This design was run with a modified .lib file in place of the original IHP SG13G2 PDK's. Gate delays, capacitances and power were changed (see the excerpt below), so these are not the results of the original IHP SG13G2. The PDK's .lef, .gds and wire RC files are unchanged.

`src/rtl/quad_step_decoder.sv`:
```
// quad_step_decoder: quadrature encoder front-end for the 4-bit up/down counter.
// Synchronises and glitch-filters raw A/B, blanks decode while the pipeline fills
// after reset, then turns Gray-code moves into a step pulse plus a direction level
// (0 = up, 1 = down) and counts illegal double transitions.
module quad_step_decoder #(
  parameter int SYNC_STAGES = 2,
  parameter int FILT_LEN    = 4,
  parameter int ERR_CNT_W   = 8
) (
  input  logic                 clk,
  input  logic                 reset,
  input  logic                 a_in,
  input  logic                 b_in,
  input  logic                 err_clr,
  output logic                 step,
  output logic                 dir,
  output logic                 err,
  output logic [ERR_CNT_W-1:0] err_count,
  output logic [1:0]           ab_filt
);

  localparam int                   CW         = $clog2(FILT_LEN) + 1;
  localparam logic [CW-1:0]        CNT_LAST   = CW'(FILT_LEN - 1);
  localparam int                   BLANK      = SYNC_STAGES + FILT_LEN + 1;
  localparam int                   BW         = $clog2(BLANK) + 1;
  localparam logic [BW-1:0]        BLANK_LAST = BW'(BLANK - 1);
  localparam logic [ERR_CNT_W-1:0] ERR_MAX    = '1;

  logic [SYNC_STAGES-1:0] syncA_q, syncB_q;
  logic [1:0]             syncAb;
  logic [1:0]             filt_q, filt_d;
  logic [1:0][CW-1:0]     cnt_q, cnt_d;
  logic [BW-1:0]          blank_q, blank_d;
  logic                   armed_q, armed_d;
  logic [1:0]             prev_q, prev_d;
  logic                   step_q, step_d;
  logic                   dir_q, dir_d;
  logic                   err_q, err_d;
  logic [ERR_CNT_W-1:0]   errCount_q, errCount_d;

  // Bit 1 carries channel A and bit 0 channel B throughout, matching ab_filt.
  assign syncAb = {syncA_q[SYNC_STAGES-1], syncB_q[SYNC_STAGES-1]};

  // Plain shift-register synchronisers; nothing else looks at the raw pins.
  always_ff @(posedge clk) begin
    if (reset) begin
      syncA_q <= '0;
      syncB_q <= '0;
    end else begin
      syncA_q <= {syncA_q[SYNC_STAGES-2:0], a_in};
      syncB_q <= {syncB_q[SYNC_STAGES-2:0], b_in};
    end
  end

  // Per-channel filter: accept a new level only after FILT_LEN consecutive disagreeing cycles.
  always_comb begin
    filt_d = filt_q;
    cnt_d  = '0;
    for (int ch = 0; ch < 2; ch++) begin
      if (syncAb[ch] != filt_q[ch]) begin
        if (cnt_q[ch] == CNT_LAST) begin
          filt_d[ch] = syncAb[ch];
        end else begin
          cnt_d[ch] = cnt_q[ch] + CW'(1);
        end
      end
    end
  end

  // Startup blanking, Gray-code decode and the saturating error counter.
  always_comb begin
    blank_d    = blank_q;
    armed_d    = armed_q;
    prev_d     = prev_q;
    step_d     = 1'b0;
    err_d      = 1'b0;
    dir_d      = dir_q;
    errCount_d = errCount_q;
    if (!armed_q) begin
      if (blank_q == BLANK_LAST) begin
        armed_d = 1'b1;
        prev_d  = filt_q;
      end else begin
        blank_d = blank_q + BW'(1);
      end
    end else begin
      prev_d = filt_q;
      case ({prev_q, filt_q})
        4'b00_10, 4'b10_11, 4'b11_01, 4'b01_00: begin
          step_d = 1'b1;
          dir_d  = 1'b0;
        end
        4'b00_01, 4'b01_11, 4'b11_10, 4'b10_00: begin
          step_d = 1'b1;
          dir_d  = 1'b1;
        end
        4'b00_11, 4'b11_00, 4'b10_01, 4'b01_10: begin
          err_d = 1'b1;
        end
        default: begin
        end
      endcase
    end
    // The count moves on the same edge that raises err, so a clear sampled on
    // that edge still leaves this error counted.
    if (err_clr) begin
      errCount_d = err_d ? ERR_CNT_W'(1) : '0;
    end else if (err_d && (errCount_q != ERR_MAX)) begin
      errCount_d = errCount_q + ERR_CNT_W'(1);
    end
  end

  // State and registered outputs; reset returns everything to zero.
  always_ff @(posedge clk) begin
    if (reset) begin
      filt_q     <= '0;
      cnt_q      <= '0;
      blank_q    <= '0;
      armed_q    <= 1'b0;
      prev_q     <= '0;
      step_q     <= 1'b0;
      dir_q      <= 1'b0;
      err_q      <= 1'b0;
      errCount_q <= '0;
    end else begin
      filt_q     <= filt_d;
      cnt_q      <= cnt_d;
      blank_q    <= blank_d;
      armed_q    <= armed_d;
      prev_q     <= prev_d;
      step_q     <= step_d;
      dir_q      <= dir_d;
      err_q      <= err_d;
      errCount_q <= errCount_d;
    end
  end

  assign step      = step_q;
  assign dir       = dir_q;
  assign err       = err_q;
  assign err_count = errCount_q;
  assign ab_filt   = filt_q;

endmodule

```
`config.mk`:
```
export PLATFORM = ihp-sg13g2
export DESIGN_NAME = quad_step_decoder
export DESIGN_NICKNAME = d
export VERILOG_FILES = /design/src/rtl/quad_step_decoder.sv
export SDC_FILE = /design/constraint.sdc
export NUM_CORES = 1
export LEC_CHECK = 0
export BUFFER_PORTS_ARGS = -buffer_cell sg13g2_buf_2
export CAP_MARGIN = 20
export CORE_UTILIZATION = 55
export DETAILED_ROUTE_END_ITERATION = 10
export LIB_FILES = /design/modified/sg13g2_stdcell_typ_1p20V_25C.lib
export PLACE_DENSITY = 0.8
export SETUP_SLACK_MARGIN = 0.05
export SYNTH_ARGS = -nofsm -noshare
export SYNTH_HDL_FRONTEND = slang
export SYNTH_SLANG_ARGS = --single-unit
```
`constraint.sdc`:
```
create_clock -name clk -period 1.1 [get_ports clk]
set_clock_uncertainty 0.15 [all_clocks]
set_input_delay 0.165 -clock clk [delete_from_list [all_inputs] [get_ports clk]]
set_output_delay 0.165 -clock clk [all_outputs]
set_load 0.005 [all_outputs]
```
`ihp-sg13g2_excerpts/config.mk`:
```
# Excerpt of ihp-sg13g2/config.mk
# The design's config.mk overrides what is set with ?=.
export DONT_USE_CELLS += \
sg13g2_lgcp_1 \
sg13g2_sighold \
sg13g2_slgcp_1 \
sg13g2_dfrbp_2
export IO_PLACER_V ?= Metal2
export IO_PLACER_H ?= Metal3
export MIN_ROUTING_LAYER    ?= Metal2
export MAX_ROUTING_LAYER    ?= Metal5
```
`ihp-sg13g2_excerpts/tech.lef`:
```
# Excerpt of ihp-sg13g2/lef/sg13g2_tech.lef
LAYER Metal1
  TYPE ROUTING ;
  DIRECTION HORIZONTAL ;
  PITCH 0.42 ;
  WIDTH 0.16 ;
END Metal1
LAYER Metal2
  TYPE ROUTING ;
  DIRECTION VERTICAL ;
  PITCH 0.48 ;
  WIDTH 0.20 ;
END Metal2
LAYER Metal3
  TYPE ROUTING ;
  DIRECTION HORIZONTAL ;
  PITCH 0.42 ;
  WIDTH 0.20 ;
END Metal3
LAYER Metal4
  TYPE ROUTING ;
  DIRECTION VERTICAL ;
  PITCH 0.48 ;
  WIDTH 0.20 ;
END Metal4
LAYER Metal5
  TYPE ROUTING ;
  DIRECTION HORIZONTAL ;
  PITCH 0.42 ;
  WIDTH 0.20 ;
END Metal5
# Excerpt of ihp-sg13g2/lef/sg13g2_stdcell.lef
SITE CoreSite
  CLASS CORE ;
  SIZE 0.48 BY 3.78 ;
END CoreSite
```
`ihp-sg13g2_excerpts/setRC.tcl`:
```
# Excerpt of ihp-sg13g2/setRC.tcl
# kohm/um and pF/um, for estimates until the routed wires are extracted.
set_layer_rc -layer Metal2 -resistance 2.53519E-03 -capacitance 1.69121E-04
set_layer_rc -layer Metal3 -resistance 1.54329E-03 -capacitance 1.82832E-04
set_layer_rc -layer Metal4 -resistance 6.31424E-04 -capacitance 1.66454E-04
set_layer_rc -layer Metal5 -resistance 6.84051E-04 -capacitance 8.57431E-05
set_wire_rc -signal -resistance 2.07259E-03 -capacitance 1.73072E-04
set_wire_rc -clock -resistance 2.48603E-03 -capacitance 1.44812E-04
```
`ihp-sg13g2_excerpts/modified/cells.lib`:
```
/* Modified .lib (not the original IHP SG13G2 values) */
/* Excerpt of the modified library that the flow read. Cells: for some kinds of gate, the type with
   the most instances after synthesis (run 1). It also covers part of the worst setup path after
   synthesis (run 1). Some of that path's arcs have their delay table, with only the index points
   near the path's slews and loads. Where several tables fit an arc's edges, the slowest sets its
   delay; tables that set no delay on this path are left out. Further tables are examples, with
   their first few index points only. Other cells, attributes and tables are omitted. */
/* /design/modified/sg13g2_stdcell_typ_1p20V_25C.lib (modified) */
library (sg13g2_stdcell_typ_1p20V_25C) {
  delay_model : table_lookup;
  capacitive_load_unit (1,pf);
  leakage_power_unit : "1pW";
  time_unit : "1ns";
  voltage_unit : "1V";
  input_threshold_pct_fall : 50;
  input_threshold_pct_rise : 50;
  nom_voltage : 1.2;
  output_threshold_pct_fall : 50;
  output_threshold_pct_rise : 50;
  slew_lower_threshold_pct_fall : 20;
  slew_lower_threshold_pct_rise : 20;
  slew_upper_threshold_pct_fall : 80;
  slew_upper_threshold_pct_rise : 80;
  power_lut_template (POWER_7x7ds1) {
    variable_1 : input_transition_time;
    variable_2 : total_output_net_capacitance;
  }
  lu_table_template (TIMING_DELAY_7x7ds1) {
    variable_1 : input_net_transition;
    variable_2 : total_output_net_capacitance;
  }
  power_lut_template (passive_POWER_7x1ds1) {
    variable_1 : input_transition_time;
  }
  cell (sg13g2_a21oi_1) {
    area : 9.072;
    cell_leakage_power : 68.6862;
    pin (Y) {
      direction : "output";
      function : "!((A1*A2)+B1)";
      max_capacitance : 0.3;
      timing () {
        related_pin : "A1";
        timing_sense : negative_unate;
        timing_type : combinational;
        cell_rise (TIMING_DELAY_7x7ds1) {
          index_1 ("0.0186, 0.0966");
          index_2 ("0.001, 0.0234");
          values ( \
            "0.0497248, 0.189425", \
            "0.0770067, 0.223832" \
          );
        }
      }
      internal_power () {
        related_pin : "B1";
        rise_power (POWER_7x7ds1) {
          index_1 ("0.0186, 0.0966");
          index_2 ("0.001, 0.0234");
          values ( \
            "0.00227092, 0.00272402", \
            "0.00221073, 0.00247201" \
          );
        }
      }
    }
    pin (A1) {
      direction : "input";
      capacitance : 0.00313448;
    }
    pin (A2) {
      direction : "input";
      capacitance : 0.00317147;
    }
    pin (B1) {
      direction : "input";
      capacitance : 0.00299342;
    }
  }
  cell (sg13g2_and2_1) {
    area : 9.072;
    cell_leakage_power : 61.9245;
    pin (X) {
      direction : "output";
      function : "(A*B)";
      max_capacitance : 0.3;
    }
    pin (A) {
      direction : "input";
      capacitance : 0.00216118;
    }
    pin (B) {
      direction : "input";
      capacitance : 0.0021557;
    }
  }
  cell (sg13g2_and4_1) {
    area : 14.5152;
    pin (X) {
      direction : "output";
      function : "(A*B*C*D)";
      max_capacitance : 0.3;
      timing () {
        related_pin : "C";
        timing_sense : positive_unate;
        timing_type : combinational;
        cell_rise (TIMING_DELAY_7x7ds1) {
          index_1 ("0.0186, 0.0966, 0.174");
          index_2 ("0.001, 0.0234");
          values ( \
            "0.116682, 0.188247", \
            "0.141027, 0.212841", \
            "0.159582, 0.232383" \
          );
        }
      }
    }
    pin (A) {
      direction : "input";
      capacitance : 0.0020143;
    }
    pin (B) {
      direction : "input";
      capacitance : 0.00212142;
    }
    pin (C) {
      direction : "input";
      capacitance : 0.00211751;
    }
    pin (D) {
      direction : "input";
      capacitance : 0.00212428;
    }
  }
  cell (sg13g2_buf_8) {
    area : 23.5872;
    cell_leakage_power : 380.98;
    pin (X) {
      direction : "output";
      function : "A";
      max_capacitance : 2.4;
      timing () {
        related_pin : "A";
        timing_sense : positive_unate;
        timing_type : combinational;
        cell_rise (TIMING_DELAY_7x7ds1) {
          index_1 ("0.0186, 0.0966");
          index_2 ("0.001, 0.1872");
          values ( \
            "0.0692793, 0.159602", \
            "0.116161, 0.207942" \
          );
        }
      }
    }
    pin (A) {
      direction : "input";
      capacitance : 0.00625302;
    }
  }
  cell (sg13g2_dfrbpq_1) {
    area : 48.9888;
    cell_leakage_power : 280.784;
    pin (Q) {
      direction : "output";
      function : "IQ";
      max_capacitance : 0.3;
      timing () {
        related_pin : "CLK";
        timing_sense : non_unate;
        timing_type : rising_edge;
        cell_rise (TIMING_DELAY_7x7ds1) {
          index_1 ("0.0186, 0.0966");
          index_2 ("0.001, 0.0234");
          values ( \
            "0.117234, 0.166167", \
            "0.145412, 0.194776" \
          );
        }
      }
    }
    pin (CLK) {
      direction : "input";
      capacitance : 0.00268659;
      internal_power () {
        rise_power (passive_POWER_7x1ds1) {
          index_1 ("0.0186, 0.0966, 0.174");
          values ( \
            "0.0129248, 0.0124728, 0.0125037" \
          );
        }
      }
    }
    pin (D) {
      direction : "input";
      capacitance : 0.00137703;
    }
    pin (RESET_B) {
      direction : "input";
      capacitance : 0.00493406;
    }
    ff (IQ,IQN) {
      clear : "RESET_B'";
      clocked_on : "CLK";
      next_state : "D";
    }
  }
  cell (sg13g2_inv_1) {
    area : 5.4432;
    cell_leakage_power : 30.8716;
    pin (Y) {
      direction : "output";
      function : "!(A)";
      max_capacitance : 0.3;
      timing () {
        related_pin : "A";
        timing_sense : negative_unate;
        timing_type : combinational;
        cell_rise (TIMING_DELAY_7x7ds1) {
          index_1 ("0.0186, 0.0966, 0.174");
          index_2 ("0.001, 0.0234, 0.039");
          values ( \
            "0.0201534, 0.083199, 0.125574", \
            "0.0390367, 0.124831, 0.168895", \
            "0.0484701, 0.157809, 0.207012" \
          );
        }
      }
    }
    pin (A) {
      direction : "input";
      capacitance : 0.00223661;
    }
  }
  cell (sg13g2_nand2_1) {
    area : 7.2576;
    cell_leakage_power : 30.8733;
    pin (Y) {
      direction : "output";
      function : "!(A*B)";
      max_capacitance : 0.3;
      timing () {
        related_pin : "A";
        timing_sense : negative_unate;
        timing_type : combinational;
        cell_rise (TIMING_DELAY_7x7ds1) {
          index_1 ("0.0186, 0.0966");
          index_2 ("0.001, 0.0234, 0.039");
          values ( \
            "0.022718, 0.0868603, 0.130096", \
            "0.0437056, 0.129513, 0.174291" \
          );
        }
      }
      internal_power () {
        related_pin : "B";
        rise_power (POWER_7x7ds1) {
          index_1 ("0.0186, 0.0966, 0.174");
          index_2 ("0.001, 0.0234, 0.039");
          values ( \
            "0.00186061, 0.00200133, 0.00197779", \
            "0.0017151, 0.00187149, 0.00187645", \
            "0.00182606, 0.00181267, 0.00184806" \
          );
        }
      }
    }
    pin (A) {
      direction : "input";
      capacitance : 0.00291479;
    }
    pin (B) {
      direction : "input";
      capacitance : 0.0030079;
    }
  }
  cell (sg13g2_nor2_1) {
    area : 7.2576;
    cell_leakage_power : 31.5109;
    pin (Y) {
      direction : "output";
      function : "!(A+B)";
      max_capacitance : 0.3;
    }
    pin (A) {
      direction : "input";
      capacitance : 0.00215888;
    }
    pin (B) {
      direction : "input";
      capacitance : 0.00207253;
    }
  }
  cell (sg13g2_nor3_2) {
    area : 16.3296;
    pin (Y) {
      direction : "output";
      function : "!(A+B+C)";
      max_capacitance : 0.6;
      timing () {
        related_pin : "C";
        timing_sense : negative_unate;
        timing_type : combinational;
        cell_fall (TIMING_DELAY_7x7ds1) {
          index_1 ("0.0186, 0.0966");
          index_2 ("0.001, 0.0468");
          values ( \
            "0.0219158, 0.0750388", \
            "0.0433905, 0.121461" \
          );
        }
      }
    }
    pin (A) {
      direction : "input";
      capacitance : 0.00408938;
    }
    pin (B) {
      direction : "input";
      capacitance : 0.00408378;
    }
    pin (C) {
      direction : "input";
      capacitance : 0.00395601;
    }
  }
  cell (sg13g2_o21ai_1) {
    area : 9.072;
    cell_leakage_power : 64.5864;
    pin (Y) {
      direction : "output";
      function : "!((A1+A2)*B1)";
      max_capacitance : 0.3;
      timing () {
        related_pin : "A1";
        timing_sense : negative_unate;
        timing_type : combinational;
        cell_rise (TIMING_DELAY_7x7ds1) {
          index_1 ("0.0186, 0.0966, 0.174");
          index_2 ("0.001, 0.0234, 0.039");
          values ( \
            "0.0494627, 0.165484, 0.244928", \
            "0.0705577, 0.189464, 0.269117", \
            "0.0842742, 0.209986, 0.289931" \
          );
        }
      }
    }
    pin (A1) {
      direction : "input";
      capacitance : 0.00333783;
    }
    pin (A2) {
      direction : "input";
      capacitance : 0.00330719;
    }
    pin (B1) {
      direction : "input";
      capacitance : 0.00317753;
    }
  }
  cell (sg13g2_or2_1) {
    area : 9.072;
    cell_leakage_power : 85.0223;
    pin (X) {
      direction : "output";
      function : "(A+B)";
      max_capacitance : 0.3;
      timing () {
        related_pin : "A";
        timing_sense : positive_unate;
        timing_type : combinational;
        cell_rise (TIMING_DELAY_7x7ds1) {
          index_1 ("0.0186, 0.0966");
          index_2 ("0.001, 0.0234");
          values ( \
            "0.059185, 0.128458", \
            "0.0982069, 0.168029" \
          );
        }
      }
    }
    pin (A) {
      direction : "input";
      capacitance : 0.00224656;
    }
    pin (B) {
      direction : "input";
      capacitance : 0.00209038;
    }
  }
  cell (sg13g2_tiehi) {
    area : 7.2576;
    cell_leakage_power : 24.3878;
    pin (L_HI) {
      direction : "output";
      function : "1";
    }
  }
  cell (sg13g2_xnor2_1) {
    area : 14.5152;
    cell_leakage_power : 112.965;
    pin (Y) {
      direction : "output";
      function : "!(A^B)";
      max_capacitance : 0.3;
    }
    pin (A) {
      direction : "input";
      capacitance : 0.00556557;
    }
    pin (B) {
      direction : "input";
      capacitance : 0.00503743;
    }
  }
  cell (sg13g2_xor2_1) {
    area : 14.5152;
    pin (X) {
      direction : "output";
      function : "(A^B)";
      max_capacitance : 0.3;
      timing () {
        related_pin : "A";
        timing_sense : positive_unate;
        timing_type : combinational;
        when : "!B";
        cell_rise (TIMING_DELAY_7x7ds1) {
          index_1 ("0.0186, 0.0966");
          index_2 ("0.001, 0.0234");
          values ( \
            "0.0603417, 0.172738", \
            "0.0913097, 0.203136" \
          );
        }
      }
    }
    pin (A) {
      direction : "input";
      capacitance : 0.00568782;
    }
    pin (B) {
      direction : "input";
      capacitance : 0.00508425;
    }
  }
}
```
The following results are with the modified .lib, not the original.
* Use of the excerpt's cells after synthesis (run 1)
** Cells by type
- dfrbpq_1 :: count 30, area of all instances 1469.7 um^2
- a21oi_1 :: count 15, area of all instances 136.1 um^2
- nand2_1 :: count 13, area of all instances 94.3 um^2
- nor2_1 :: count 11, area of all instances 79.8 um^2
- xnor2_1 :: count 6, area of all instances 87.1 um^2
- xor2_1 :: count 6, area of all instances 87.1 um^2
- and2_1 :: count 6, area of all instances 54.4 um^2
- o21ai_1 :: count 6, area of all instances 54.4 um^2
- buf_8 :: count 4, area of all instances 94.3 um^2
- inv_1 :: count 3, area of all instances 16.3 um^2
- nor3_2 :: count 2, area of all instances 32.7 um^2
- and4_1 :: count 2, area of all instances 29.0 um^2
- or2_1 :: count 1, area of all instances 9.1 um^2
- tiehi :: count 1, area of all instances 7.3 um^2
- other types (9) :: count 33, area of all instances 313.9 um^2
- total :: count 139, area of all instances 2565.6 um^2

* Cell delays on the worst setup path before layout (run 1)
OpenSTA, ideal clock, no wires.
** Start of the path
- Kind :: reg2reg
- Clock arrival at the launching flip-flop :: 0.0000 ns
** Arcs
- dfrbpq_1 :: arc CLK to Q, edges rise to rise, input slew 0.0000 ns, fanout 2, output load 0.0114 pF, arc delay 0.1331 ns, arrival at the output 0.1331 ns
- buf_8 :: arc A to X, edges rise to rise, input slew 0.0427 ns, fanout 5, output load 0.0236 pF, arc delay 0.0948 ns, arrival at the output 0.2278 ns
- xor2_1 :: arc A to X, edges rise to rise, input slew 0.0326 ns, fanout 3, output load 0.0075 pF, arc delay 0.0984 ns, arrival at the output 0.3262 ns
- and4_1 :: arc B to X, edges rise to rise, input slew 0.0758 ns, fanout 1, output load 0.0064 pF, arc delay 0.1454 ns, arrival at the output 0.4716 ns
- buf_8 :: arc A to X, edges rise to rise, input slew 0.0448 ns, fanout 6, output load 0.0164 pF, arc delay 0.0926 ns, arrival at the output 0.5642 ns
- and4_1 :: arc C to X, edges rise to rise, input slew 0.0285 ns, fanout 1, output load 0.0041 pF, arc delay 0.1296 ns, arrival at the output 0.6938 ns
- nor3_2 :: arc C to Y, edges rise to fall, input slew 0.0373 ns, fanout 1, output load 0.0014 pF, arc delay 0.0276 ns, arrival at the output 0.7214 ns
** At the end point
- Arrival :: 0.7214 ns
- Data required time :: 0.8592 ns
- Setup slack :: 0.1378 ns

The following results are with the modified .lib, not the original.
==> qor.csv, run 1 <==
metric;value;unit
outcome;completed;
startpoint;reset;
syn_inst;139;
initial_utilization;59.0;%
clockRootBuffer;buf_2;
gp_congestion;0.471;
antenna_left;0;
fmax;0.981;GHz
num_vias;1036;
hpwl;3.10;mm
synth_area_leaders;dfrbpq_1 57%, a21oi_1 5.3%, buf_8 3.7%, nand2_1 3.7%, nor3_1 3.5%;
n_antenna_cell;0;
cts_buffer_depth;2;
endpoint;err_count[1]$_SDFFE_PP0P_;
path_class;in2reg;
rsz0062_at_grt;false;
grt_max_degree;9;
wire_per_inst;20.0;um
area_growth;18.0;%
synth_common_cells;30 x dfrbpq_1, 15 x a21oi_1, 13 x nand2_1, 11 x nor2_1, 10 x nor3_1;
utilization;69.6;%
die_h;103;um
reg2reg_depth;4;
p_seq_share;79.0;%
tap_cells;0;
cp.required;1.13;ns
synth_warnings;1;
ys_seq_area_share;57.3;%
placed_cells;182;
cts_setup_buffers;0;
dieArea;0.0107;mm2
synth_ff_type;dfrbpq_1;
ios;18;
cpMaxStageDelayCell;dlygate4sd3_1;
firstDrtPassIters;4;
routed_wl;3.94;mm
fin_cells;197;
nets;202;
crit_fanout;7;
max_stage_delay;0.44;ns
path_cells;dlygate4sd3_1, buf_2, or2_1, nor3_1;
fanout_violations;0;
h-tree-depth;3;
slew_headroom;90.9;%
endpoint_kind;register;
setup_tns;0;ns
synth.largest_area_cell;dfrbpq_1;
worstSkewPairLatency;0.28;ns
cts_tree;done;
slew_violations;0;
drt_iter0_drc;43;
rows;17;
cap_violations;0;
p_per_area;734;mW/mm2
crit-reg2reg-launch;ab_filt[0]$_SDFFE_PP0P_;
grt_pass1_wl;6.52;mm
worst_pin_slew;0.229;ns
hold_ws;0.0664;ns
drive_gt1_share;16.2;%
r2r-end;err_count[6]$_SDFFE_PP0P_;
synthDominantCellAreaShare;57.3;%
grt.overflow.total;0;
p_switching;0.272;mW
timing.final.crit_share;92.7;%
antenna_found_initial;0;
clk_pin_slew_worst_paths;0.06;ns
port_buffers;17;
holdCritPathClass;reg2reg;
worstSetupStartpointType;input pin;
finalSetupViolations;0;
synth-seq-cells;30;
p_int;1.95;mW
grt_pass1_vias;1046;
final_hold_viol_count;0;
fin_crit;1.02;ns
irDropWorstVdd;8.28;mV
cts_buffers;9;
swShare;12.2;%
die_w;103;um
cts.sinks;30;
grt_usage;5.75;%
synth.most_common_cell;dfrbpq_1;
comb_power_share;3.0;%
cp.arrival;1.04;ns
syn-cell-area;0.00257;mm2
drc_errors;0;
core_area;0.00435;mm2
viasPerCell;5.26;
synth_cell_types;23;
rrSetupSlack;0.11;ns
pwr-share-clk;18.0;%
p_leak;44.2;nW
avgSynthCellArea;18.5;um2
## through the flow
stage | area (um2) | total power, mW | setup WS [ns]
floorplan | 2780 | 1.83 | 0.138
global placement | 2840 | 1.84 | 0.182
detailed placement | 2840 | 1.85 | 0.145
CTS | 3020 | 2.24 | 0.0757
global route | 3030 | 2.30 | 0.0548
finish | 3030 | 2.22 | 0.0805
## layer usage
metal   routed length, um  GRT usage (%)  up-vias
Metal3               1460           7.44       25
Metal4                127              0        0
Metal1                  -              -      572
Metal2               2350           16.8      439
Metal5                  0              0        -
## registers in the layout (all words and copies together) (netlist names)
name / flops
blank_q: 4
prev_q: 2
armed_q: 1
ab_filt: 2
cnt_q: 6
err: 1
step: 1
dir: 1
err_count: 8
syncA_q: 2
syncB_q: 2
## final cells by class
type                            count  area (um2)
Fill cell                         206        1320
Tie cell                           30         218
Inverter                            3        16.3
Multi-Input combinational cell     97         951
Clock buffer                       11         111
Sequential cell                    30        1470
Timing Repair Buffer               26         263
## kinds of logic after synthesis
logic type	Yosys count	synth area share (%)
XOR/XNOR	12	6.79
other	1	0.283
flip-flops	30	57.3
buffers and inverters	11	5.52
AO/OA/AOI/OAI	22	7.92
AND/OR/NAND/NOR	63	22.2
## worst min path at each step
stage                                startpoint                     to  slack [ns]  depth (start not counted)
after global routing      syncA_q[0]$_SDFF_PP0_  syncA_q[1]$_SDFF_PP0_        0.08                          1
after detailed placement  syncA_q[0]$_SDFF_PP0_  syncA_q[1]$_SDFF_PP0_        0.06                          1
after global placement    syncB_q[0]$_SDFF_PP0_  syncB_q[1]$_SDFF_PP0_        0.05                          1
after floorplan           syncA_q[0]$_SDFF_PP0_  syncA_q[1]$_SDFF_PP0_        0.05                          1
final                     syncA_q[0]$_SDFF_PP0_  syncA_q[1]$_SDFF_PP0_        0.07                          1
after CTS                 syncB_q[0]$_SDFF_PP0_  syncB_q[1]$_SDFF_PP0_        0.07                          1
## critical path: cells and delay by family
kind	cells	cell delay (ns)
buffers and inverters	2	0.57
and+or+nand+nor	2	0.31
## power groups by stage
stage	clock network, mW	logic [mW]	registers, mW
final	0.400	0.0678	1.76
after global routing	0.467	0.0790	1.75
after CTS	0.415	0.0664	1.76
after detailed placement	0	0.0593	1.79
after global placement	0	0.0561	1.78
after floorplan	0	0.0448	1.78
## timing repair
action                                  in CTS  in global routing
endpoints found under the hold margin        6                  0
hold buffers                                 4                  0
pin swaps                                    0                  0
endpoints found under the setup margin       1                  3
resized for setup                            1                  2
## layout by cell type (no fill, tap or decap), drive strengths merged
cell type    instances
xnor2                6
or2                  1
dfrbpq              30
nor2b                6
a21oi               15
nand3                3
dlygate4sd3          4
inv                  3
nand2               13
nor3                12
a21o                 1
nor2                11
o21ai                6
xor2                 6
and3                 3
and4                 2
buf                 33
nand2b               3
and2                 6
tiehi               30
nand4                3
Power figures use the tool's default switching activity.
==> inputs of run 2 (changes only) <==
--- a/config.mk
+++ b/config.mk
@@ -7,10 +7,10 @@
 export LEC_CHECK = 0
 export BUFFER_PORTS_ARGS = -buffer_cell sg13g2_buf_2
 export CAP_MARGIN = 20
-export CORE_UTILIZATION = 55
+export CORE_UTILIZATION = 61
 export DETAILED_ROUTE_END_ITERATION = 10
 export LIB_FILES = /design/modified/sg13g2_stdcell_typ_1p20V_25C.lib
-export PLACE_DENSITY = 0.8
+export PLACE_DENSITY = 0.88
 export SETUP_SLACK_MARGIN = 0.05
 export SYNTH_ARGS = -nofsm -noshare
 export SYNTH_HDL_FRONTEND = slang
==> constraint.sdc (replaced) <==
create_clock -name clk -period 1.2 [get_ports clk]
set_clock_uncertainty 0.15 [all_clocks]
set_input_delay 0.18 -clock clk [delete_from_list [all_inputs] [get_ports clk]]
set_output_delay 0.18 -clock clk [all_outputs]
set_load 0.005 [all_outputs]
The following results are with the modified .lib, not the original.
==> run 2 against run 1 <==
Die area decreased by 6.6%. Flip-flop and latch count unchanged. Non-clock buffer count decreased by 1. Register-to-register slack improved by 0.06 ns. Sequential share of layout area increased by 0.29 points. Worst hold slack about the same. Total power decreased by 8.6%. First-iteration DRC count increased by 79%. Critical path depth increased by 2. Wire length decreased by 4.5%.
==> qor.csv, run 2 (synthesis gave the netlist of run 1 again) <==
metric;value;unit;change
rrSetupSlack;0.17;ns;+0.06 ns
num_vias;1049;;+1.3%
final_hold_viol_count;0;;unchanged
endpoint_kind;register;;
dieArea;0.00997;mm2;-6.6%
utilization;77.4;%;+7.8 points
cts_buffers;9;;unchanged
viasPerCell;5.35;;+1.8%
path_depth;6;;+2
path_cells;dlygate4sd3_1, buf_2, buf_1, inv_1, o21ai_1, a21oi_1;;
gp_congestion;0.473;;+0.34%
ios;18;;unchanged
fill_cells;144;;-30%
path_delay_family;buffers and inverters;;
antenna_left;0;;unchanged
drc_errors;0;;unchanged
timing.final.ws_setup;0.122;ns;+0.0415 ns
worst-path-buf-inv;4;;+2
finalSetupViolations;0;;unchanged
grt_pass1_vias;1070;;+2.3%
hpwl;2.89;mm;-6.6%
worstSetupStartpointType;input pin;;
dr_wl_metal4;191;um;+50%
grt_max_degree;9;;unchanged
nets;201;;-0.50%
tap_cells;0;;unchanged
fin_area;0.00301;mm2;-0.60%
h-tree-depth;3;;unchanged
r2r-end;err_count[1]$_SDFFE_PP0P_;;
cp.required;1.22;ns;+0.09 ns
rows;16;;-1
initial_utilization;66.0;%;+7.0 points
drive_gt1_share;15.3;%;-0.94 points
firstDrtPassIters;4;;unchanged
cts_buffer_depth;2;;unchanged
fmax;0.928;GHz;
port_buffers;17;;unchanged
wire_per_inst;19.2;um;-4.1%
placed_area;0.00283;mm2;-0.26%
drt_iter0_drc;77;;+79%
wl_metal2;2.12;mm;-9.8%
worst_pin_slew;0.258;ns;+0.0292 ns
largest_reg_flops;8;;unchanged
finalPower;2.03;mW;-8.6%
slew_violations;0;;unchanged
crit-reg2reg-launch;ab_filt[0]$_SDFFE_PP0P_;;
grt_pass1_wl;6.47;mm;-0.78%
cts.sinks;30;;unchanged
fanout_violations;0;;unchanged
reg2reg_depth;4;;unchanged
die_w;99.9;um;-3.3%
most-common-layout-cells;30 x dfrbpq_1, 30 x tiehi, 26 x buf_2;;
clk_pin_slew_worst_paths;0.06;ns;about the same
cpMaxStageDelayCell;dlygate4sd3_1;;
setup_tns;0;ns;unchanged
holdCritPathClass;reg2reg;;
slew_headroom;89.7;%;-1.2 points
max_stage_delay;0.44;ns;about the same
path_class;in2reg;;
worstSkewPairLatency;0.27;ns;about the same
wl_metal3;1.45;mm;-0.82%
routed_wl;3.76;mm;-4.5%
outcome;completed;;
timing.final.crit_share;89.8;%;
clockRootBuffer;buf_2;;
grt.overflow.total;0;;unchanged
cts_tree;done;;
fin_crit;1.08;ns;
p_leak;34.2;nW;-23%
grt_usage;6.23;%;+0.49 points
area_growth;17.3;%;
startpoint;reset;;
cts_setup_buffers;0;;unchanged
crit_fanout;7;;unchanged
antenna_found_initial;0;;unchanged
cp.arrival;1.10;ns;+0.06 ns
n_antenna_cell;0;;unchanged
endpoint;err_count[0]$_SDFFE_PP0P_;;
cap_violations;0;;unchanged
irDropWorstVdd;8.55;mV;+3.3%
rsz0062_at_grt;false;;
p_per_area;675;mW/mm2;-8.0%
core_area;0.00389;mm2;-11%
place_worst_setup_slack;0.187;ns;+0.0423 ns
die_h;99.9;um;-3.3%
==> run 2: final cells by class <==
type	instances	area, um2	share of cell area (%)
Tie cell	30	218	7.23
Multi-Input combinational cell	97	947	31.5
Sequential cell	30	1470	48.8
Inverter	3	16.3	0.542
Timing Repair Buffer	25	249	8.26
Clock buffer	11	111	3.68
==> run 2: layer usage <==
layer	vias to the layer above	share of wire, %	global-route usage [%]
Metal1	568	-	-
Metal2	449	56	16.8
Metal3	32	39	8.59
Metal4	0	5.1	0.701
Metal5	-	0	0
==> run 2: how the worst min path moves through the flow <==
stage,startpoint,to,slack [ns],cells past startpoint
2_1_floorplan,syncA_q[0]$_SDFF_PP0_,syncA_q[1]$_SDFF_PP0_,0.05,1
3_3_place_gp,syncA_q[0]$_SDFF_PP0_,syncA_q[1]$_SDFF_PP0_,0.05,1
3_5_place_dp,syncB_q[0]$_SDFF_PP0_,syncB_q[1]$_SDFF_PP0_,0.05,1
4_1_cts,syncB_q[0]$_SDFF_PP0_,syncB_q[1]$_SDFF_PP0_,0.06,1
5_1_grt,syncB_q[0]$_SDFF_PP0_,syncB_q[1]$_SDFF_PP0_,0.07,1
6_report,syncA_q[0]$_SDFF_PP0_,syncA_q[1]$_SDFF_PP0_,0.07,1
==> run 2: where the power goes <==
| part | internal, mW | total, mW | switching [mW] |
|---|---|---|---|
| logic | 0.0285 | 0.0625 | 0.0341 |
| clock network | 0.160 | 0.360 | 0.200 |
| registers | 1.60 | 1.61 | 0.00924 |
| total | 1.79 | 2.03 | 0.244 |
==> run 2: through the flow <==
stage	instances	hold slack, ns
after CTS	196	0.0600
after global placement	181	0.0476
final	196	0.0668
after detailed placement	181	0.0495
after floorplan	168	0.0458
after global routing	196	0.0681
==> run 2: what timing repair did <==
item                      in CTS  in global routing
gates resized for setup        0                  0
hold buffers                   4                  0
hold endpoints to repair       6                  0
